==> src/rtl/bit_serial_pkg.sv <==
// Shared types and sizing helpers for the bit-serial adder.
`default_nettype none

package bit_serial_pkg;

  typedef enum logic [1:0] {
    IDLE  = 2'd0,
    SHIFT = 2'd1,
    DONE  = 2'd2
  } state_t;

  // Bit-counter width for a given operand width: $clog2(width), at least 1.
  function automatic int cnt_width(input int width);
    return (width < 2) ? 1 : $clog2(width);
  endfunction

endpackage

`default_nettype wire

==> src/rtl/half_adder_cell.sv <==
// 1-bit half-adder cell; two of these form the serial full adder.
`default_nettype none

module half_adder_cell (
  input  logic x,
  input  logic y,
  output logic s,
  output logic c
);

  assign s = x ^ y;
  assign c = x & y;

endmodule

`default_nettype wire

==> src/rtl/bit_serial_adder.sv <==
// LSB-first bit-serial adder: one bit pair per clock through two half-adder
// cells and a carry flip-flop, with registered sum/cout and a done pulse.
`default_nettype none

module bit_serial_adder
  import bit_serial_pkg::*;
#(
  parameter int WIDTH = 8
) (
  input  logic             clk,
  input  logic             rst,
  input  logic             start,
  input  logic [WIDTH-1:0] a,
  input  logic [WIDTH-1:0] b,
  output logic             busy,
  output logic             done,
  output logic [WIDTH-1:0] sum,
  output logic             cout
);

  localparam int CW = cnt_width(WIDTH);
  localparam logic [CW-1:0] LAST = CW'(WIDTH - 1);

  state_t           state;
  logic [WIDTH-1:0] a_sr;
  logic [WIDTH-1:0] b_sr;
  logic [WIDTH-1:0] res_sr;
  logic             carry;
  logic [CW-1:0]    cnt;

  logic p, g1, s_bit, g2;
  logic next_carry;
  logic [WIDTH-1:0] next_res;

  half_adder_cell u_ha1 (
    .x (a_sr[0]),
    .y (b_sr[0]),
    .s (p),
    .c (g1)
  );

  half_adder_cell u_ha2 (
    .x (p),
    .y (carry),
    .s (s_bit),
    .c (g2)
  );

  assign next_carry = g1 | g2;
  assign next_res   = {s_bit, res_sr[WIDTH-1:1]};

  always_ff @(posedge clk) begin
    if (rst) begin
      state  <= IDLE;
      a_sr   <= '0;
      b_sr   <= '0;
      res_sr <= '0;
      carry  <= 1'b0;
      cnt    <= '0;
      busy   <= 1'b0;
      done   <= 1'b0;
      sum    <= '0;
      cout   <= 1'b0;
    end else begin
      done <= 1'b0;
      case (state)
        IDLE, DONE: begin
          if (start) begin
            a_sr   <= a;
            b_sr   <= b;
            res_sr <= '0;
            carry  <= 1'b0;
            cnt    <= '0;
            busy   <= 1'b1;
            state  <= SHIFT;
          end else begin
            state <= IDLE;
          end
        end
        SHIFT: begin
          a_sr   <= a_sr >> 1;
          b_sr   <= b_sr >> 1;
          carry  <= next_carry;
          res_sr <= next_res;
          cnt    <= cnt + 1'b1;
          // Last bit: publish the result including this cycle's sum bit.
          if (cnt == LAST) begin
            sum   <= next_res;
            cout  <= next_carry;
            busy  <= 1'b0;
            done  <= 1'b1;
            state <= DONE;
          end
        end
        default: begin
          busy  <= 1'b0;
          state <= IDLE;
        end
      endcase
    end
  end

endmodule

`default_nettype wire

==> config.mk <==
export PLATFORM = asap7
export DESIGN_NAME = bit_serial_adder
export DESIGN_NICKNAME = d
export VERILOG_FILES = /design/src/rtl/bit_serial_pkg.sv /design/src/rtl/half_adder_cell.sv /design/src/rtl/bit_serial_adder.sv
export SDC_FILE = /design/constraint.sdc
export NUM_CORES = 1
export LEC_CHECK = 0
export ABC_AREA = 0
export BUFFER_PORTS_ARGS = -buffer_cell BUFx4_ASAP7_75t_R
export CAP_MARGIN = 20
export CORE_MARGIN = 1.2
export CORE_UTILIZATION = 52
export CORNER = TC
export CTS_CLUSTER_SIZE = 28
export DETAILED_ROUTE_END_ITERATION = 16
export PLACE_DENSITY = 0.74
export SLEW_MARGIN = 30
export SYNTH_ARGS = -nofsm -noshare
export SYNTH_HDL_FRONTEND = slang
export SYNTH_SLANG_ARGS = --single-unit
==> constraint.sdc <==
# times in ps, capacitances in fF
create_clock -name clk -period 180 [get_ports clk]
set_input_delay 36 -clock clk [delete_from_list [all_inputs] [get_ports clk]]
set_output_delay 36 -clock clk [all_outputs]
set_load 1 [all_outputs]
Word level (Yosys, flattened, before mapping)
Cells that the tools add are included.

word-level totals
  register bits = 41
  input port bits = 19
  output and inout bits = 11

operators by class
  add/sub/neg operators = 1
  equal/unequal tests = 5
  multiplexer cells = 17
  bitwise logic cells = 6
  reductions and logical operators = 7

operators by type and width
  operator                                                          number
  8-bit case mux with 2 select lines                                3
  8-bit two-way mux                                                 3
  3-bit case mux with 2 select lines                                1
  2-bit AND reduction                                               3
  1-bit two-way mux                                                 5
  2-bit != test (second input constant)                             2
  1-bit case mux with 2 select lines                                2
  2-bit case mux with 2 select lines                                1
  2-bit OR reduction                                                2
  3-bit by 1-bit adder with 3-bit output (second input constant)    1
  3-bit == test (second input constant)                             1
  3-bit two-way mux                                                 1
  1-bit bitwise AND                                                 2
  2-bit by 1-bit == test with 1-bit output (second input constant)  1
  2-bit == test (second input constant)                             1
  2-bit zero test                                                   1
  2-bit two-way mux                                                 1
  2-bit nonzero test                                                1
  1-bit bitwise XOR                                                 2
  1-bit inverter                                                    1
  1-bit OR                                                          1

Logic depth before layout (Yosys ltp)
Gate-level depths: netlist of run 1.

  depth after elaboration = 4
  gate-level depth with buffers = 6
  gate-level depth less buffers = 5

Cells and area by module
From an unflattened synthesis of run 1, not the netlist that was laid out.

unflattened totals
  cells, all modules = 200
  area, all modules = 25.530 µm²

by module, submodules not included
  module            times used  cells each  area an instance (µm²)  seq. area each (µm²)
  bit_serial_adder  1           196         25.005                  11.664
  half_adder_cell   2           2           0.262                   0.000

Least setup slack after synthesis of run 1
No wires, ideal clock.

  path kind = register to register
  start point = register cnt[0]
  end point = register cnt[2]
  library setup time = 21.6 ps
  arrival = 174.6 ps
  data required time = 158.4 ps
  setup slack = -16.2 ps
  cell stages (with the launch flop) = 5
  path buffers = 1
  clock period less this slack = 196.2 ps
  cell sequence = DFFHQNx1 > NOR3x1 > BUFx2 > OR4x1 > AOI21x1

between the ends
  longest elaborated chain between the ends = 2

ends and longest elaborated chain
  item                                    RTL line                RTL
  from (decl)                             bit_serial_adder.sv:29  logic [CW-1:0] cnt;
  from (signal assigned)                  bit_serial_adder.sv:85  cnt <= cnt + 1'b1;
  3-bit by 1-bit adder with 3-bit output  bit_serial_adder.sv:85
  3-bit case mux with 2 select lines      bit_serial_adder.sv:66  case (state)

Every way passes these cells.
A chain may end at the register's enable or synchronous reset.

Worst setup path in the final report of run 1
  start point = register state[0]
  end point = register cnt[1]

between the ends
  longest elaborated chain between the ends = 4

ends and longest elaborated chain
  item                                                                  RTL line                RTL
  from (decl)                                                           bit_serial_adder.sv:24  state_t state;
  from (signal assigned)                                                bit_serial_adder.sv:54  state <= IDLE;
  from (signal assigned)                                                bit_serial_adder.sv:75  state <= SHIFT;
  from (signal assigned)                                                bit_serial_adder.sv:77  state <= IDLE;
  2-bit == test / 2-bit zero test (equally long branches)               bit_serial_adder.sv:66
  2-bit OR reduction                                                    bit_serial_adder.sv:66
  2-bit != test (no line) / 2-bit nonzero test (equally long branches)  n/a
  2-bit AND reduction (no line)                                         n/a

Several ways; a longest one is shown, not always the timed one.

==> out/metrics.cfg, run 1 <==
[place]
place.gp.congestion=0.562
dp_hpwl_um=371
placed_cells=305
pre_cts_worst_setup_slack_ps=-30.4
area_post_placement_um2=33.9
io_buffer_count=29

[floorplan]
die_width_um=9.80
die_area_um2=96.0
floorplan.initialDensity=0.552
placeableCoreArea_um2=51.6
num_rows=26
die_y_um=9.80
ios=30

[pwr]
p_sw_uw=132
power_density_normalized_to_cell_area_nw_per_um2=14600
intPower_uw=412
power.share.clock=0.314
vdd_drop_max_mv=3.93
leakage_power_total_nw=39.5
p_comb_frac=0.174
seq_power_share=0.512
p_sw_frac=0.242

[worst_hold_path]
hold_class=in2reg

[global_routing]
gr-total-overflow=0
grt_use_total=0.0702
first_global_vias=2034
wire_length_of_the_first_global_routing_pass_um=904
grt_start_max_net_pins=27

[clocking]
worst_skew_pair_later_pin_latency_ps=53
cts.htree.levels=2
post_cts_hold_buffer_count=0
cts_max_path_buffers=2
clk_pin_slew_worst_paths_ps=37
clkSinkCount=40
cts_tree=done
clockRootBuffer=BUFx2_ASAP7_75t_R
numCtsBuffers=5

[job]
maxCapViolations=0

[detailed_routing]
drt_first_pass_iters=4
remaining_drc_errors=0
detail-route-antenna-nets=0
drt_iter0_markers=57
detailed_routed_wire_length_on_m3_um=260
drt-m2-wl_um=231
routed_wl_um=557
route.vias.total=2219
drt-wirelength-per-cell_um=1.67
wire_length_on_m4_um=45
vias_per_cell=6.66

[layout]
most_used_cells_in_the_layout_excluding_fill_and_tap_cells=DFFHQNx1_ASAP7_75t_R, INVx1_ASAP7_75t_R, BUFx3_ASAP7_75t_R
antenna_cells=0
final_layout_size_suffix_gt1_frac=0.520
area.growth.synth_to_final_pct=30.3
fillCellCount=254
nets=300
finish.cell_count_without_fillers=333
final_design_area_no_fill_um2=37.1
layout_commonest_cell=DFFHQNx1_ASAP7_75t_R

[synth]
synth_area_um2=28.5
mean_area_per_synthesized_cell_um2=0.130
synth.distinct_cells=25
synth_sequential_area_ratio=0.410
ys_ff_latch=40
synthesis.instances=219
synth.net_count=239
yosys_warnings=1

[sta]
hold_ws_ps=12.8
report.final.slew_viol_count=0
worstMarginPinSlew_ps=54.6
grt_setup_unrepaired=true
setup_tns_ps=-905
final-setup-viol-count=49
max-slew-margin-rel=0.829
period_share=1.16
hold_viol_final=0
layout_min_cycle_time_ps=209
fin_skew_ps=5.30
fmax_mhz=4790
setup_ws_ps=-28.8

[worst_setup_path]
critPathMostFrequentCell=BUFx6f_ASAP7_75t_R
arrival_ps=250
path_max_fanout=5
critPathKind=reg2reg
timing.critical_path.cells=BUFx6f, NAND2x2, BUFx6f, OA211x2, OA31x2
worst-endpoint-required_ps=221
worst_path_largest_cell_delay_ps=74
setup.worst_path.start_class=register
critPathCaptureType=register
slowest_stage=DFFHQNx2_ASAP7_75t_R

[outcome]
status=finished, violations left
violations_in_the_final_reports=setup timing

-- synth_stat cells --
| library cell | number | share of area |
|---|---|---|
| AND2x2_ASAP7_75t_R | 1 | 0.0031 |
| NOR2x1_ASAP7_75t_R | 2 | 0.0061 |
| OA31x2_ASAP7_75t_R | 1 | 0.0077 |
| OR4x1_ASAP7_75t_R | 1 | 0.0036 |
| BUFx2_ASAP7_75t_R | 15 | 0.038 |
| AOI211x1_ASAP7_75t_R | 9 | 0.055 |
| AO21x1_ASAP7_75t_R | 2 | 0.0061 |
| OR5x1_ASAP7_75t_R | 1 | 0.0041 |
| INVx1_ASAP7_75t_R | 41 | 0.063 |
| AND3x1_ASAP7_75t_R | 11 | 0.034 |
| OAI21x1_ASAP7_75t_R | 1 | 0.0041 |
| INVx3_ASAP7_75t_R | 1 | 0.0026 |
| NAND2x2_ASAP7_75t_R | 1 | 0.0051 |
| DFFHQNx1_ASAP7_75t_R | 40 | 0.41 |
| NOR3x1_ASAP7_75t_R | 1 | 0.0056 |
| BUFx3_ASAP7_75t_R | 5 | 0.015 |
| OR3x1_ASAP7_75t_R | 2 | 0.0061 |
| BUFx6f_ASAP7_75t_R | 2 | 0.010 |
| BUFx4f_ASAP7_75t_R | 1 | 0.0041 |
| OA211x2_ASAP7_75t_R | 26 | 0.11 |
| AOI21x1_ASAP7_75t_R | 3 | 0.012 |
| AND4x1_ASAP7_75t_R | 11 | 0.039 |
| AO32x1_ASAP7_75t_R | 14 | 0.057 |
| FAx1_ASAP7_75t_R | 1 | 0.0072 |
| OA21x2_ASAP7_75t_R | 26 | 0.093 |
-- kinds of logic (layout without fill, tap and decap cells) --
| logic type | Yosys count | in the layout | synth area share |
|---|---|---|---|
| and+or+nand+nor | 31 | 31 | 0.107 |
| buffers and inverters | 65 | 127 | 0.134 |
| DFF | 40 | 40 | 0.410 |
| AOI/OAI and AO/OA | 82 | 82 | 0.343 |
| adders and majority gates | 1 | 1 | 0.00717 |
-- worst max-delay path, delay by kind of cell (launching register included) --
family | cells | cell delay [ps]
buffers and inverters | 2 | 49
AND/OR/NAND/NOR | 1 | 21
flip-flops | 1 | 74
AO/OA/AOI/OAI | 2 | 52
-- flip-flops by register name, indices dropped and copies added, names as in the netlist --
register / count
cnt: 3
done: 1
carry: 1
cout: 1
busy: 1
a_sr: 8
state: 2
b_sr: 8
res_sr: 7
sum: 8
-- per-stage QoR --
step	util	total power [mW]
global placement	0.658	0.373
global route	0.719	0.557
floorplan	-	0.350
finish	0.719	0.543
CTS	0.698	0.536
detailed placement	0.658	0.374
-- power by group through the flow --
stage	clock network [mW]	logic, mW	registers, mW
2_1_floorplan	0	0.0608	0.289
3_3_place_gp	0	0.0834	0.290
3_5_place_dp	0	0.0834	0.290
4_1_cts	0.172	0.0865	0.278
5_1_grt	0.180	0.0990	0.279
6_report	0.170	0.0947	0.278
-- layer usage --
| metal | vias to the layer above | track usage | share of wire |
|---|---|---|---|
| M3 | 125 | 0.130 | 0.47 |
| M6 | 0 | 0 | 0 |
| M1 | 898 | - | - |
| M5 | 0 | 0.0233 | 0.036 |
| M2 | 1168 | 0.167 | 0.41 |
| M7 | - | 0 | 0 |
| M4 | 28 | 0.0208 | 0.081 |
-- worst paths after layout --
check | start | to | slack [ps] | cells after the start
setup reg to reg | state[0]$_SDFFE_PP0P_ | cnt[1]$_SDFFE_PP0P_ | -29 | 5
hold reg to reg | busy$_SDFFE_PP0P_ | busy$_SDFFE_PP0P_ | 68 | 2
hold / removal | start | busy$_SDFFE_PP0P_ | 13 | 3
setup / recovery | state[0]$_SDFFE_PP0P_ | cnt[1]$_SDFFE_PP0P_ | -29 | 5
-- what timing repair did --
action / in CTS / in global routing
gates resized for setup: 13 / 12
endpoints found under the setup margin: 50 / 51
pin swaps: 6 / 3
setup buffers: 11 / 7
hold endpoints to repair: 0 / 0
gates cloned: 0 / 2
-- layout make-up --
| type | count | area (um^2) | area share |
|---|---|---|---|
| multi-input cells | 114 | 13.0 | 0.351 |
| flip-flops and latches | 40 | 11.7 | 0.315 |
| repair buffers | 77 | 8.05 | 0.217 |
| inverters | 42 | 1.95 | 0.0527 |
| well taps | 52 | 1.52 | 0.0409 |
| clock buffers | 8 | 0.889 | 0.0240 |
No activity file was read; power rests on OpenSTA's default activity.
==> run 2: changes to the inputs <==
SETUP_SLACK_MARGIN = 30.0   (was not set)
==> out/metrics.cfg, run 2 (same netlist as run 1, synthesis figures left out) <==
[outcome]
status=finished, violations left  ; unchanged
violations_in_the_final_reports=setup timing  ; unchanged

[floorplan]
placeableCoreArea_um2=51.6  ; unchanged
ios=30  ; unchanged
die_width_um=9.80  ; unchanged
floorplan.initialDensity=0.552  ; unchanged
die_y_um=9.80  ; unchanged
die_area_um2=96.0  ; unchanged
num_rows=26  ; unchanged

[clocking]
numCtsBuffers=5  ; unchanged
worst_skew_pair_later_pin_latency_ps=54  ; was 53 ps
clockRootBuffer=BUFx2_ASAP7_75t_R  ; unchanged
clkSinkCount=40  ; unchanged
clk_pin_slew_worst_paths_ps=38  ; was 37 ps
cts.htree.levels=2  ; unchanged
cts_tree=done  ; unchanged
cts_max_path_buffers=2  ; unchanged

[detailed_routing]
route.vias.total=2214  ; was 2219
drt_iter0_markers=48  ; was 57
drt-wirelength-per-cell_um=1.71  ; was 1.67 um
vias_per_cell=6.73  ; was 6.66
routed_wl_um=562  ; was 557 um
remaining_drc_errors=0  ; unchanged
detail-route-antenna-nets=0  ; unchanged
drt_first_pass_iters=3  ; was 4

[worst_setup_path]
setup.worst_path.start_class=register  ; unchanged
worst_path_largest_cell_delay_ps=85  ; was 74 ps
slowest_stage=DFFHQNx2_ASAP7_75t_R  ; unchanged
buffers_and_inverters_on_the_worst_path=1  ; was 2
path_max_fanout=6  ; was 5
worst-r2r-setup-slack_ps=-24  ; was -29 ps
worst-endpoint-required_ps=223  ; was 221 ps
critPathCaptureType=register  ; unchanged
timing.critical_path.cells=NAND2x2, BUFx6f, OA211x2, OA31x2  ; was BUFx6f, NAND2x2, BUFx6f, OA211x2, OA31x2
crit_family=flip-flops  ; unchanged
arrival_ps=246  ; was 250 ps
critPathKind=reg2reg  ; unchanged

[layout]
largest_registers=a_sr (8), b_sr (8), sum (8)  ; unchanged
fillCellCount=267  ; was 254
antenna_cells=0  ; unchanged
most_used_cells_in_the_layout_excluding_fill_and_tap_cells=DFFHQNx1_ASAP7_75t_R, INVx1_ASAP7_75t_R, BUFx3_ASAP7_75t_R  ; unchanged
layout_commonest_cell=DFFHQNx1_ASAP7_75t_R  ; unchanged
final_layout_size_suffix_gt1_frac=0.513  ; was 0.520
area.growth.synth_to_final_pct=28.4  ; was 30.3%
nets=296  ; was 300

[sta]
layout_min_cycle_time_ps=204  ; was 209 ps
report.final.slew_viol_count=0  ; unchanged
grt_setup_unrepaired=true  ; unchanged
max-slew-margin-rel=0.832  ; was 0.829
final-setup-viol-count=48  ; was 49
worstMarginPinSlew_ps=53.7  ; was 54.6 ps
period_share=1.13  ; was 1.16
fmax_mhz=4900  ; was 4790 MHz
setup_tns_ps=-728  ; was -905 ps
hold_viol_final=0  ; unchanged
setup_ws_ps=-23.9  ; was -28.8 ps
fin_skew_ps=4.47  ; was 5.30 ps

[pwr]
vdd_drop_max_mv=4.66  ; was 3.93 mV
power_density_normalized_to_cell_area_nw_per_um2=13900  ; was 14600 nW/um^2
leakage_power_total_nw=38.7  ; was 39.5 nW

[job]
maxCapViolations=0  ; unchanged

[place]
dp_hpwl_um=376  ; was 371 um
io_buffer_count=29  ; unchanged
pre_cts_worst_setup_slack_ps=-22.0  ; was -30.4 ps
place.gp.congestion=0.555  ; was 0.562

[global_routing]
gr-total-overflow=0  ; unchanged
wire_length_of_the_first_global_routing_pass_um=944  ; was 904 um
grt_use_total=0.0740  ; was 0.0702
grt_start_max_net_pins=27  ; unchanged
first_global_vias=2018  ; was 2034

[worst_hold_path]
hold_class=in2reg  ; unchanged

-- run 2: cell types whose count changed in the layout (fill, tap and decap cells not counted), sizes merged --
cell / before / now
INV: 42 / 43
BUF: 85 / 79
AND2: 1 / 2
-- run 2: path summary, 6_finish.rpt --
check	start	end	depth (start not counted)
worst max-delay path	state[0]$_SDFFE_PP0P_	cnt[1]$_SDFFE_PP0P_	4
worst min-delay path	a[7]	a_sr[7]$_SDFFE_PP0P_	3
worst max register to register	state[0]$_SDFFE_PP0P_	cnt[1]$_SDFFE_PP0P_	4
worst min register to register	sum[3]$_SDFFE_PP0P_	sum[3]$_SDFFE_PP0P_	2
-- run 2: layout make-up --
type | instances | area, um^2 | area share
clock inverter | 1 | 0.0729 | 0.00199
timing repair buffer | 72 | 7.60 | 0.208
multi-input combinational | 115 | 13.2 | 0.360
clock buffer | 7 | 0.598 | 0.0164
inverter | 42 | 1.94 | 0.0531
tap | 52 | 1.52 | 0.0415
sequential | 40 | 11.7 | 0.320
-- run 2: stage by stage --
stage	hold slack [ps]	cells	instance area [um^2]	power, mW	util
2_1_floorplan	45.4	219	28.9	0.351	-
3_3_place_gp	58.4	302	33.8	0.371	0.655
3_5_place_dp	58.3	302	33.8	0.371	0.655
4_1_cts	20.6	322	35.7	0.503	0.693
5_1_grt	18.6	329	36.6	0.521	0.709
6_report	22.4	329	36.6	0.507	0.709
-- run 2: what timing repair did --
action	CTS	global route
endpoints found under the setup margin	51	51
cloned	1	2
setup buffers	11	5
pin swaps	7	7
hold buffers	0	0
gates resized for setup	14	10
-- run 2: per-layer routing --
metal	track usage	vias up	routed length [um]
M1	-	891	-
M2	0.185	1196	236
M3	0.127	102	255
M4	0.0258	25	50
M5	0.0242	0	20
M6	0	0	0
M7	0	-	0
-- run 2: power breakdown --
| part | switching [mW] | total, mW | internal [mW] |
|---|---|---|---|
| Combinational | 0.0402 | 0.0902 | 0.0500 |
| Clock | 0.0869 | 0.138 | 0.0508 |
| Sequential | 0.00524 | 0.279 | 0.274 |
-- run 2: worst register-to-register path, delay by kind of cell, from the launching register on --
| family | cells | stage delay (ps) |
|---|---|---|
| flops | 1 | 85 |
| compound gates | 2 | 52 |
| simple gates | 1 | 31 |
| buf+inv | 1 | 24 |
==> run 3: changes to the inputs <==
SKIP_LAST_GASP = 1   (was not set)
==> out/metrics.cfg, run 3 (same netlist as run 1, synthesis figures left out) <==
[clocking]
clockRootBuffer=BUFx2_ASAP7_75t_R  ; unchanged
clk_pin_slew_worst_paths_ps=38  ; about the same
cts_max_path_buffers=2  ; unchanged
clkSinkCount=40  ; unchanged
worst_skew_pair_later_pin_latency_ps=54  ; about the same
numCtsBuffers=5  ; unchanged
cts_tree=done  ; unchanged
cts.htree.levels=2  ; unchanged
post_cts_hold_buffer_count=0  ; unchanged

[sta]
layout_min_cycle_time_ps=203  ; was 204 ps
setup_ws_ps=-23.5  ; was -23.9 ps
hold_viol_final=0  ; unchanged
final-setup-viol-count=48  ; unchanged
max-slew-margin-rel=0.832  ; about the same
report.final.slew_viol_count=0  ; unchanged
period_share=1.13  ; about the same
fin_skew_ps=4.62  ; was 4.47 ps
fmax_mhz=4910  ; was 4900 MHz
grt_setup_unrepaired=true  ; unchanged
worstMarginPinSlew_ps=53.8  ; was 53.7 ps

[detailed_routing]
routed_wl_um=562  ; unchanged
drt-wirelength-per-cell_um=1.71  ; unchanged
drt_iter0_markers=45  ; was 48
remaining_drc_errors=0  ; unchanged
detail-route-antenna-nets=0  ; unchanged
drt_first_pass_iters=3  ; unchanged
route.vias.total=2228  ; was 2214
vias_per_cell=6.77  ; was 6.73

[worst_setup_path]
slowest_stage=DFFHQNx2_ASAP7_75t_R  ; unchanged
critPathCaptureType=register  ; unchanged
setup.worst_path.start_class=register  ; unchanged
path_max_fanout=6  ; unchanged
worst_path_largest_cell_delay_ps=85  ; about the same
critPathKind=reg2reg  ; unchanged
buffers_and_inverters_on_the_worst_path=1  ; unchanged
timing.critical_path.cells=NAND2x2, BUFx6f, OA211x2, OA31x2  ; unchanged
crit_family=flip-flops  ; unchanged
worst-endpoint-required_ps=223  ; about the same
arrival_ps=246  ; about the same

[pwr]
design_power_total_uw=506  ; was 507 uW
leakage_power_total_nw=38.7  ; unchanged
power_density_normalized_to_cell_area_nw_per_um2=13900  ; about the same
vdd_drop_max_mv=4.65  ; was 4.66 mV

[layout]
layout.core_utilization=0.709  ; unchanged
most_used_cells_in_the_layout_excluding_fill_and_tap_cells=DFFHQNx1_ASAP7_75t_R, INVx1_ASAP7_75t_R, BUFx3_ASAP7_75t_R  ; unchanged
area.growth.synth_to_final_pct=28.4  ; unchanged
finish.cell_count_without_fillers=329  ; unchanged
multiInputGateArea_um2=13.2  ; unchanged
fillCellCount=267  ; unchanged
layout_commonest_cell=DFFHQNx1_ASAP7_75t_R  ; unchanged
final_layout_size_suffix_gt1_frac=0.513  ; unchanged
largest_registers=a_sr (8), b_sr (8), sum (8)  ; unchanged
antenna_cells=0  ; unchanged
sequential_cell_area_um2=11.7  ; unchanged
nets=296  ; unchanged

[place]
dp_hpwl_um=376  ; unchanged
pre_cts_worst_setup_slack_ps=-22.0  ; unchanged
place.gp.congestion=0.555  ; unchanged
io_buffer_count=29  ; unchanged
placed_cells=302  ; unchanged

[floorplan]
placeableCoreArea_um2=51.6  ; unchanged
floorplan.initialDensity=0.552  ; unchanged
ios=30  ; unchanged
die_width_um=9.80  ; unchanged
num_rows=26  ; unchanged
die_area_um2=96.0  ; unchanged
die_y_um=9.80  ; unchanged

[global_routing]
grt_start_max_net_pins=27  ; unchanged
wire_length_of_the_first_global_routing_pass_um=945  ; was 944 um
grt_use_total=0.0738  ; was 0.0740
gr-total-overflow=0  ; unchanged
first_global_vias=2030  ; was 2018

[outcome]
status=finished, violations left  ; unchanged
violations_in_the_final_reports=setup timing  ; unchanged

[worst_hold_path]
hold_class=in2reg  ; unchanged

[job]
maxCapViolations=0  ; unchanged

==> run 3: repair_timing <==
item / CTS / global route
gates cloned: 1 / 2
pin swaps: 4 / 7
gates resized for setup: 14 / 10
setup endpoints to repair: 51 / 51
setup buffers: 11 / 5
==> run 3: tightest hold or removal path: stages <==
cell and delay, ps:
BUFx4_ASAP7_75t_R 22, AND3x1_ASAP7_75t_R 16, OA21x2_ASAP7_75t_R 22
==> run 3: final timing paths <==
path | end | depth (start not counted) | start | slack, ps
max | cnt[1]$_SDFFE_PP0P_ | 4 | state[0]$_SDFFE_PP0P_ | -23
min | a_sr[7]$_SDFFE_PP0P_ | 3 | a[7] | 22
max reg2reg | cnt[1]$_SDFFE_PP0P_ | 4 | state[0]$_SDFFE_PP0P_ | -23
min reg2reg | sum[3]$_SDFFE_PP0P_ | 2 | sum[3]$_SDFFE_PP0P_ | 72
==> run 3: area by class of cell <==
| class | count | area share |
|---|---|---|
| inverter | 42 | 0.0531 |
| clock inverter | 1 | 0.00199 |
| multi-input combinational | 115 | 0.360 |
| clock buffer | 7 | 0.0164 |
| sequential | 40 | 0.320 |
| tap | 52 | 0.0415 |
| timing repair buffer | 72 | 0.208 |
==> run 3: power breakdown <==
group	switching (mW)	internal, mW	total, mW	leakage (nW)
sequential	0.00522	0.274	0.279	8.91
combinational	0.0402	0.0500	0.0902	29.1
clock	0.0868	0.0507	0.138	0.691
==> run 3: stage by stage <==
stage / setup TNS (ps) / instance area [um^2] / hold WS (ps)
after floorplan: -208 / 28.9 / 45.4
after global placement: -568 / 33.8 / 58.4
after detailed placement: -575 / 33.8 / 58.3
after CTS: -636 / 35.7 / 20.6
after global routing: -1006 / 36.6 / 18.5
final: -720 / 36.6 / 22.1
==> run 3: routing by layer <==
layer  GRT usage  wire length (um)  up-vias
M4        0.0258                53       25
M3         0.131               259      114
M6             0                 0        0
M1             -                 -      891
M5        0.0242                20        0
M7             0                 0        -
M2         0.179               229     1198
